### config.mk
export PLATFORM = asap7
export DESIGN_NAME = sumador_arbiter
export DESIGN_NICKNAME = d
export VERILOG_FILES = /design/src/rtl/sumador_arbiter.sv
export SDC_FILE = /design/constraint.sdc
export NUM_CORES = 1
export LEC_CHECK = 0
export BUFFER_PORTS_ARGS = -buffer_cell BUFx2_ASAP7_75t_R
export CORE_MARGIN = 2.5
export CORE_UTILIZATION = 50
export CORNER = TC
export DETAILED_ROUTE_END_ITERATION = 10
export PLACE_DENSITY = 0.81
export SYNTH_ARGS = -nofsm -noshare
export SYNTH_HDL_FRONTEND = slang
export SYNTH_SLANG_ARGS = --single-unit
export TNS_END_PERCENT = 50
### constraint.sdc
# times in ps, capacitances in fF
create_clock -name clk -period 310 [get_ports clk]
set_input_delay 0 -clock clk [delete_from_list [all_inputs] [get_ports clk]]
set_output_delay 0 -clock clk [all_outputs]
set_load 0.5 [all_outputs]
### src/rtl/sumador_arbiter.sv
// sumador_arbiter: shares one start/done adder between two requesters.
// Round-robin grant on ties, operands latched at grant, one transaction
// in flight; a done that never comes is aborted after TIMEOUT wait cycles.
module sumador_arbiter #(
  parameter int WIDTH   = 8,
  parameter int TIMEOUT = 16
) (
  input  logic             clk,
  input  logic             rst,
  input  logic             req0_valid,
  input  logic [WIDTH-1:0] req0_a,
  input  logic [WIDTH-1:0] req0_b,
  output logic             req0_ready,
  input  logic             req1_valid,
  input  logic [WIDTH-1:0] req1_a,
  input  logic [WIDTH-1:0] req1_b,
  output logic             req1_ready,
  output logic [WIDTH-1:0] add_a,
  output logic [WIDTH-1:0] add_b,
  output logic             add_start,
  input  logic [WIDTH-1:0] add_sum,
  input  logic             add_cout,
  input  logic             add_done,
  output logic             rsp0_valid,
  output logic             rsp1_valid,
  output logic [WIDTH-1:0] rsp_sum,
  output logic             rsp_cout,
  output logic             rsp_err,
  output logic             busy
);

  // Timer counts WAIT cycles 0 .. TIMEOUT-1; the last value is the abort point.
  localparam int TW = (TIMEOUT > 2) ? $clog2(TIMEOUT) : 1;
  localparam logic [TW-1:0] TIMER_LAST = TW'(TIMEOUT - 1);

  typedef enum logic [1:0] {
    ST_IDLE  = 2'd0,
    ST_ISSUE = 2'd1,
    ST_WAIT  = 2'd2,
    ST_RESP  = 2'd3
  } state_t;

  state_t           state_reg;
  logic             grant_reg;    // id of the requester owning the transaction
  logic             last_id_reg;  // id served most recently, loses the next tie
  logic [WIDTH-1:0] a_reg;
  logic [WIDTH-1:0] b_reg;
  logic [WIDTH-1:0] sum_reg;
  logic             cout_reg;
  logic             err_reg;
  logic [TW-1:0]    timer_reg;

  logic grant_any;
  logic grant_id;

  // Grant decision: only in IDLE; a tie goes to the requester not served last.
  always_comb begin
    grant_any = (state_reg == ST_IDLE) && !rst && (req0_valid || req1_valid);
    if (req0_valid && req1_valid) begin
      grant_id = ~last_id_reg;
    end else begin
      grant_id = req1_valid;
    end
  end

  assign req0_ready = grant_any && !grant_id;
  assign req1_ready = grant_any &&  grant_id;

  // Transaction FSM: grant/latch, start pulse, bounded wait, one-cycle response.
  always_ff @(posedge clk) begin
    if (rst) begin
      state_reg   <= ST_IDLE;
      grant_reg   <= 1'b0;
      last_id_reg <= 1'b1;
      a_reg       <= '0;
      b_reg       <= '0;
      sum_reg     <= '0;
      cout_reg    <= 1'b0;
      err_reg     <= 1'b0;
      timer_reg   <= '0;
    end else begin
      case (state_reg)
        ST_IDLE: begin
          if (grant_any) begin
            grant_reg <= grant_id;
            a_reg     <= grant_id ? req1_a : req0_a;
            b_reg     <= grant_id ? req1_b : req0_b;
            state_reg <= ST_ISSUE;
          end
        end
        ST_ISSUE: begin
          // A done seen here belongs to nobody and is dropped.
          timer_reg <= '0;
          state_reg <= ST_WAIT;
        end
        ST_WAIT: begin
          if (add_done) begin
            // Done wins even on the abort cycle.
            sum_reg   <= add_sum;
            cout_reg  <= add_cout;
            err_reg   <= 1'b0;
            state_reg <= ST_RESP;
          end else if (timer_reg == TIMER_LAST) begin
            sum_reg   <= '0;
            cout_reg  <= 1'b0;
            err_reg   <= 1'b1;
            state_reg <= ST_RESP;
          end else begin
            timer_reg <= timer_reg + TW'(1);
          end
        end
        ST_RESP: begin
          last_id_reg <= grant_reg;
          state_reg   <= ST_IDLE;
        end
        default: state_reg <= ST_IDLE;
      endcase
    end
  end

  // Adder side: operands only while the adder owns the transaction.
  assign add_start = (state_reg == ST_ISSUE);
  assign add_a     = ((state_reg == ST_ISSUE) || (state_reg == ST_WAIT)) ? a_reg : '0;
  assign add_b     = ((state_reg == ST_ISSUE) || (state_reg == ST_WAIT)) ? b_reg : '0;

  // Response side: shared result bus is zero outside the RESP cycle.
  assign rsp0_valid = (state_reg == ST_RESP) && !grant_reg;
  assign rsp1_valid = (state_reg == ST_RESP) &&  grant_reg;
  assign rsp_sum    = (state_reg == ST_RESP) ? sum_reg : '0;
  assign rsp_cout   = (state_reg == ST_RESP) && cout_reg;
  assign rsp_err    = (state_reg == ST_RESP) && err_reg;
  assign busy       = (state_reg != ST_IDLE);

endmodule
==> flow_summary.json, run 1 <==
{
  "outcome": "complete, no violations",
  "critPathLaunchType": "flop",
  "maxSlewViolCount": 0,
  "routed_wl_um": 888,
  "slew_headroom_pct": 60.8,
  "synth_cell_types": 24,
  "die_h_um": 12.2,
  "skew_ps": 4.63,
  "synthAdderAreaFrac_pct": 0,
  "worstSetupPathType": "flop to output port",
  "fin_crit_ps": 291,
  "cpMaxStageDelayCell": "DFFHQNx1",
  "p_per_area_nw_per_um2": 9090,
  "yosys_most_used_dff": "DFFHQNx1",
  "wl_m4_um": 146,
  "worstPathCellList": "AND2x4, OA211x2, AND2x4, BUFx2",
  "cts_made_buffers": 5,
  "drive_gt1_share_pct": 55.2,
  "area_delta_synth_final_pct": 50.5,
  "rows": 25,
  "place_hpwl_um": 537,
  "diodes": 0,
  "grt_start_max_net_pins": 27,
  "initial_core_util_pct": 53.8,
  "wl_per_cell_um": 2.18,
  "drt_iter0_markers": 116,
  "final_cell_mix": "BUFx2 (174), NOR2x1 (51), DFFHQNx1 (34)",
  "wl_m3_um": 436,
  "global_route.overflow_total": 0,
  "vias_per_cell": 6.67,
  "ir_drop_mv": 2.43,
  "grt_pass1_vias": 2593,
  "routabilityCongestion": 0.534,
  "ant_nets": 0,
  "die-area_um2": 149,
  "wl_m2_um": 226,
  "synth_compound_area_share_pct": 22.1,
  "tritoncts": "built",
  "clk_pin_slew_ps": 33,
  "ys_seq_area_share_pct": 38.3,
  "firstDrtPassIters": 4,
  "htree_levels": 2,
  "setup_viol": 0,
  "ys_seq_elements": 34,
  "cp_max_fo": 17,
  "arrival_ps": 291,
  "core-area_um2": 48.1,
  "setup_ws_ps": 19.3,
  "syn_inst": 195,
  "synth_nets": 241,
  "drcViolationCount": 0,
  "layoutNonFillerInstCount": 407,
  "placed_cells": 308,
  "critical_path.endpoint_type": "output port",
  "rsz0062_at_grt": "no",
  "final_common_cell": "BUFx2",
  "synth-warning-count": 1,
  "synthArstFlopShare_pct": 0,
  "maxCapViolCount": 0,
  "nets": 402,
  "synth_comb_area_leader": "simple AND/OR/NAND/NOR gates",
  "place_ws_ps": 64.8,
  "tightestPinTransition_ps": 126,
  "grt_pass1_wl_um": 1350,
  "crit_required_ps": 310,
  "hold_violations": 0,
  "min_path_type": "input pin to flop",
  "fmax_ghz": 3.44,
  "fp.dieW_um": 12.2,
  "clk_latency_ps": 54,
  "synth-simple-area-share_pct": 30.4,
  "fin_crit_sh_pct": 93.8,
  "tns_ps": 0,
  "cts_setup_buffers": 0,
  "syn-cell-area_um2": 25.9,
  "synth_xor_area_share_pct": 1.24,
  "p_leak_uw": 0.0344,
  "vias": 2713,
  "cts_max_path_buffers": 2,
  "critical-path-max-stage-delay_ps": 83,
  "port_buffers": 77,
  "grt_use_total_pct": 7.20,
  "syn_avg_cell_area_um2": 0.133,
  "crit_path_frequent_cell": "AND2x4",
  "cts_root_buf": "BUFx2",
  "io_pins": 78,
  "cts_num_sinks": 34
}
## what timing repair did
action                                  CTS  global route
resized for setup                         0             0
endpoints found under the hold margin    29             0
endpoints found under the setup margin    0             0
hold buffers                             91             0
## critical path: cells and delay by family, from the launching register on
| kind | cells | cell delay [ps] |
|---|---|---|
| flops | 1 | 83 |
| simple gates | 2 | 71 |
| compound gates | 1 | 62 |
| buf+inv | 1 | 19 |
## routing by layer
layer  vias to the layer above  share of wire (%)  track usage (%)
M1                        1025                  -                -
M6                           0                  0                0
M2                        1348                 25             11.2
M7                           -                  0                0
M5                           0                8.9             4.02
M4                          69                 16             4.84
M3                         271                 49             15.2
## power breakdown
group	switching [uW]	internal (uW)	total [uW]
clock	45.5	38.8	84.2
combinational	53.6	55.3	109
sequential	12.9	148	161
## metrics by stage
step	power [uW]	cell area (um2)	hold slack [ps]	util, %
after global placement	249	31.6	27.2	65.6
after detailed placement	249	31.6	27.4	65.6
after global routing	363	38.9	2.31	80.9
after CTS	350	38.9	4.10	80.9
final	354	38.9	4.31	80.9
after floorplan	233	25.9	10.4	-
## layout make-up
| class | count | area, um2 |
|---|---|---|
| multi-input combinational | 134 | 13.9 |
| clock buffer | 8 | 0.758 |
| tap | 50 | 1.46 |
| fill | 194 | 9.17 |
| inverter | 11 | 0.481 |
| sequential | 34 | 9.91 |
| timing repair buffer | 170 | 12.4 |
## path summary, 6_finish.rpt
| kind | end | cells past startpoint | from | slack (ps) |
|---|---|---|---|---|
| worst max-delay path | req0_ready | 4 | state_reg[1]$_SDFFE_PP0P_ | 19 |
| worst min-delay path | b_reg[7]$_SDFFE_PP0P_ | 4 | req0_b[7] | 4 |
| worst max register to register | sum_reg[5]$_SDFFE_PP0P_ | 5 | state_reg[1]$_SDFFE_PP0P_ | 34 |
| worst min register to register | err_reg$_SDFFE_PP0P_ | 1 | err_reg$_SDFFE_PP0P_ | 67 |
## logic make-up after synthesis
group                     after synthesis
buffers and inverters                  27
xor gates and xnor gates                2
AOI/OAI and AO/OA                      46
DFF                                    34
and+or+nand+nor                        86
## synthesized netlist by cell type (3+ instances only)
cell	instances	area share [%]
NOR2x1	51	17
DFFHQNx1	34	38
AND4x1	14	5.5
AO32x1	13	5.9
AO221x1	12	6.8
BUFx2	12	3.4
INVx1	11	1.9
AND3x1	6	2.0
OA21x2	6	2.4
NAND2x1	4	1.4
AND2x2	3	1.0
AO21x1	3	1.0
AOI21x1	3	1.4
BUFx6f	3	1.7
OAI21x1	3	1.4
Note: power is estimated with default switching activity, not from simulation.
==> inputs of run 2 (changes only) <==
--- a/config.mk
+++ b/config.mk
@@ -10,6 +10,7 @@
 export CORE_UTILIZATION = 50
 export CORNER = TC
 export DETAILED_ROUTE_END_ITERATION = 10
+export GPL_TIMING_DRIVEN = 0
 export PLACE_DENSITY = 0.81
 export SYNTH_ARGS = -nofsm -noshare
 export SYNTH_HDL_FRONTEND = slang
==> flow_summary.json, run 2 (synthesized netlist as in run 1, its figures left out) <==
{
  "initial_core_util_pct": 53.8,
  "vias": 2827,
  "core-area_um2": 48.1,
  "hold-worst-slack_ps": 3.10,
  "cts_made_buffers": 5,
  "cts_hold_buf": 89,
  "final_common_cell": "BUFx2",
  "crit_required_ps": 310,
  "p_leak_uw": 0.0372,
  "cts_max_path_buffers": 2,
  "critPathLaunchType": "flop",
  "maxCapViolCount": 0,
  "fin_crit_ps": 284,
  "cts_root_buf": "BUFx2",
  "drive_gt1_share_pct": 57.0,
  "grt_pass1_wl_um": 1400,
  "drt_iter0_markers": 76,
  "global_route.overflow_total": 0,
  "tightestPinTransition_ps": 73.2,
  "nets": 417,
  "die_h_um": 12.2,
  "outcome": "complete, no violations",
  "area_delta_synth_final_pct": 57.6,
  "routabilityCongestion": 0.537,
  "rsz0062_at_grt": "no",
  "clk_pin_slew_ps": 35,
  "fmax_ghz": 3.52,
  "diodes": 0,
  "utilization_pct": 84.8,
  "ant_nets": 0,
  "fin_crit_sh_pct": 91.6,
  "hold_violations": 0,
  "wl_per_cell_um": 2.20,
  "die-area_um2": 149,
  "grt_use_total_pct": 7.34,
  "cts_setup_buffers": 0,
  "ir_drop_mv": 3.44,
  "slew_headroom_pct": 77.1,
  "fillers": 183,
  "grt_start_max_net_pins": 12,
  "port_buffers": 77,
  "drcViolationCount": 0,
  "cp_max_fo": 10,
  "vias_per_cell": 6.70,
  "routed_wl_um": 930,
  "htree_levels": 2,
  "maxSlewViolCount": 0,
  "cts_num_sinks": 34,
  "io_pins": 78,
  "skew_ps": 4.78,
  "setup_ws_ps": 26.2,
  "p_per_area_nw_per_um2": 9750,
  "tns_ps": 0,
  "clk_latency_ps": 53,
  "arrival_ps": 284,
  "firstDrtPassIters": 4,
  "fp.dieW_um": 12.2,
  "min_path_type": "input pin to flop",
  "setup_viol": 0,
  "worstSetupPathType": "flop to output port",
  "place_hpwl_um": 566,
  "critical_path.endpoint_type": "output port",
  "final_cell_mix": "BUFx2 (186), NOR2x1 (51), DFFHQNx1 (34)",
  "grt_pass1_vias": 2721,
  "tritoncts": "built",
  "place_ws_ps": 74.4,
  "rows": 25,
  "post_cts_resized": 0
}
## run 2: path summary, 6_finish.rpt
kind | from | end | slack (ps) | cells past startpoint
hold reg to reg | err_reg$_SDFFE_PP0P_ | err_reg$_SDFFE_PP0P_ | 62 | 1
hold / removal | req1_b[6] | b_reg[6]$_SDFFE_PP0P_ | 3 | 4
setup reg to reg | state_reg[1]$_SDFFE_PP0P_ | b_reg[7]$_SDFFE_PP0P_ | 50 | 8
setup / recovery | state_reg[1]$_SDFFE_PP0P_ | add_b[0] | 26 | 5
## run 2: through the flow
step | total power [uW] | std cells | cell area, um2
after floorplan | 233 | 195 | 25.9
after global placement | 260 | 322 | 33.0
after detailed placement | 261 | 322 | 33.0
after CTS | 391 | 419 | 40.6
after global routing | 406 | 422 | 40.8
final | 398 | 422 | 40.8
## run 2: metal layers
metal  vias up  wire [um]  global-route usage (%)
M5           0         79                    3.42
M6           0          0                       0
M7           -          0                       0
M2        1456        268                    12.5
M3         254        457                    15.7
M1        1055          -                       -
M4          62        125                    4.12
## run 2: critical path: stages, from the launching register on
cell      delay [ps]
DFFHQNx1          59
BUFx6f            23
XNOR2x2           52
BUFx2             49
NOR2x1            20
BUFx2             22
## run 2: power by group
part / total, uW / switching (uW) / internal (uW)
Clock: 115 / 47.6 / 67.6
Sequential: 158 / 9.76 / 148
Combinational: 125 / 60.2 / 64.4
Total: 397 / 118 / 280
## run 2: layout make-up
class	instances	area (um2)	share of cell area, %
Clock buffer	8	1.12	2.75
Sequential cell	34	9.91	24.3
Multi-Input combinational cell	134	13.9	34.1
Buffer	16	1.57	3.86
Timing Repair Buffer	169	12.3	30.2
Tap cell	50	1.46	3.58
Inverter	11	0.481	1.18
==> inputs of run 3 (changes only) <==
--- a/config.mk
+++ b/config.mk
@@ -6,12 +6,14 @@
 export NUM_CORES = 1
 export LEC_CHECK = 0
 export BUFFER_PORTS_ARGS = -buffer_cell BUFx2_ASAP7_75t_R
+export CELL_PAD_IN_SITES_DETAIL_PLACEMENT = 2
+export CELL_PAD_IN_SITES_GLOBAL_PLACEMENT = 2
 export CORE_MARGIN = 2.5
-export CORE_UTILIZATION = 50
+export CORE_UTILIZATION = 30
 export CORNER = TC
 export DETAILED_ROUTE_END_ITERATION = 10
 export GPL_TIMING_DRIVEN = 0
-export PLACE_DENSITY = 0.81
+export PLACE_DENSITY_LB_ADDON = 0.1
 export SYNTH_ARGS = -nofsm -noshare
 export SYNTH_HDL_FRONTEND = slang
 export SYNTH_SLANG_ARGS = --single-unit
==> flow_summary.json, run 3 (synthesized netlist as in run 1, its figures left out) <==
{
  "grt_pass1_vias": 2778,
  "wl_m4_um": 109,
  "port_buffers": 77,
  "setup_ws_ps": 29.0,
  "final_common_cell": "BUFx2",
  "place_hpwl_um": 663,
  "maxCapViolCount": 0,
  "cp_max_fo": 10,
  "grt_start_max_net_pins": 12,
  "tritoncts": "built",
  "tightestPinTransition_ps": 74.6,
  "skew_ps": 4.74,
  "hold_violations": 0,
  "wl_m3_um": 431,
  "crit_required_ps": 310,
  "htree_levels": 2,
  "die-area_um2": 204,
  "post_cts_resized": 0,
  "rsz0062_at_grt": "no",
  "core-area_um2": 82.3,
  "worstSetupPathType": "flop to output port",
  "drive_gt1_share_pct": 57.2,
  "outcome": "complete, no violations",
  "wl_per_cell_um": 2.16,
  "clk_pin_slew_ps": 35,
  "cts_num_sinks": 34,
  "grt_pass1_wl_um": 1480,
  "placed_cells": 338,
  "maxSlewViolCount": 0,
  "cts_setup_buffers": 0,
  "cts_max_path_buffers": 2,
  "ant_nets": 0,
  "critPathLaunchType": "flop",
  "drt_iter0_markers": 72,
  "routed_wl_um": 950,
  "fin_crit_sh_pct": 90.6,
  "final_cell_mix": "BUFx2 (188), NOR2x1 (51), DFFHQNx1 (34)",
  "io_pins": 78,
  "grt_use_total_pct": 5.66,
  "vias_per_cell": 5.85,
  "routabilityCongestion": 0.522,
  "p_per_area_nw_per_um2": 9570,
  "tns_ps": 0,
  "routed.top_layer": "M5",
  "global_route.overflow_total": 0,
  "vias": 2572,
  "rows": 33,
  "setup_viol": 0,
  "clk_latency_ps": 53,
  "fp.dieW_um": 14.3,
  "min_path_type": "input pin to flop",
  "layoutNonFillerInstCount": 440,
  "arrival_ps": 281,
  "wl_m2_um": 346,
  "diodes": 0,
  "cts_made_buffers": 5,
  "die_h_um": 14.3,
  "worstRegToRegCells": 8,
  "fmax_ghz": 3.56,
  "slew_headroom_pct": 76.7,
  "cts_root_buf": "BUFx2",
  "nets": 419,
  "fin_crit_ps": 281,
  "hold_path_depth": 5,
  "drcViolationCount": 0,
  "critical_path.endpoint_type": "output port",
  "initial_core_util_pct": 31.5,
  "firstDrtPassIters": 3,
  "area_delta_synth_final_pct": 59.9,
  "cts_hold_buf": 92,
  "ir_drop_mv": 3.37,
  "place_ws_ps": 74.2,
  "p_leak_uw": 0.0374
}
run 3: changes by cell type in the layout (fill, tap and decap cells not counted), sizes merged:
cell	before	now
BUF	193	195
run 3: area by class of cell:
class,instances,area (um2)
inverter,11,0.481
clock buffer,8,1.12
timing repair buffer,171,12.5
fill,621,40.9
tap,66,1.92
multi-input combinational,134,13.9
sequential,34,9.91
buffer,16,1.57
run 3: power by group:
part	internal, uW	leakage, uW	total [uW]	switching (uW)
clock	67.6	0.00150	115	47.4
sequential	148	0.00755	157	9.22
combinational	64.7	0.0284	124	59.2
total	280	0.0374	396	116
run 3: critical path: stages, from the launching register on:
cell,delay (ps)
DFFHQNx1,60
BUFx6f,24
XNOR2x2,52
BUFx2,50
NOR2x1,18
BUFx2,21
run 3: metrics by stage:
stage | utilization [%] | hold slack [ps] | instance area (um2) | power, uW
6_report | 50.3 | 3.70 | 41.4 | 396
5_1_grt | 50.3 | 0.579 | 41.4 | 410
4_1_cts | 50.1 | 2.17 | 41.2 | 397
3_5_place_dp | 40.6 | 27.4 | 33.4 | 263
3_3_place_gp | 40.6 | 27.3 | 33.4 | 263
2_1_floorplan | - | 10.4 | 25.9 | 233
run 3: path summary, 6_finish.rpt:
kind,from,to,slack [ps]
worst min register to register,err_reg$_SDFFE_PP0P_,err_reg$_SDFFE_PP0P_,62
worst max register to register,state_reg[0]$_SDFFE_PP0P_,b_reg[7]$_SDFFE_PP0P_,50
worst max-delay path,state_reg[0]$_SDFFE_PP0P_,add_b[1],29
worst min-delay path,add_done,timer_reg[2]$_SDFFE_PP0P_,4
run 3: layer usage:
metal / up-vias / GRT usage [%]
M7: - / 0
M2: 1341 / 10.5
M5: 0 / 2.34
M1: 1059 / -
M3: 122 / 11.0
M6: 0 / 0
M4: 50 / 3.91
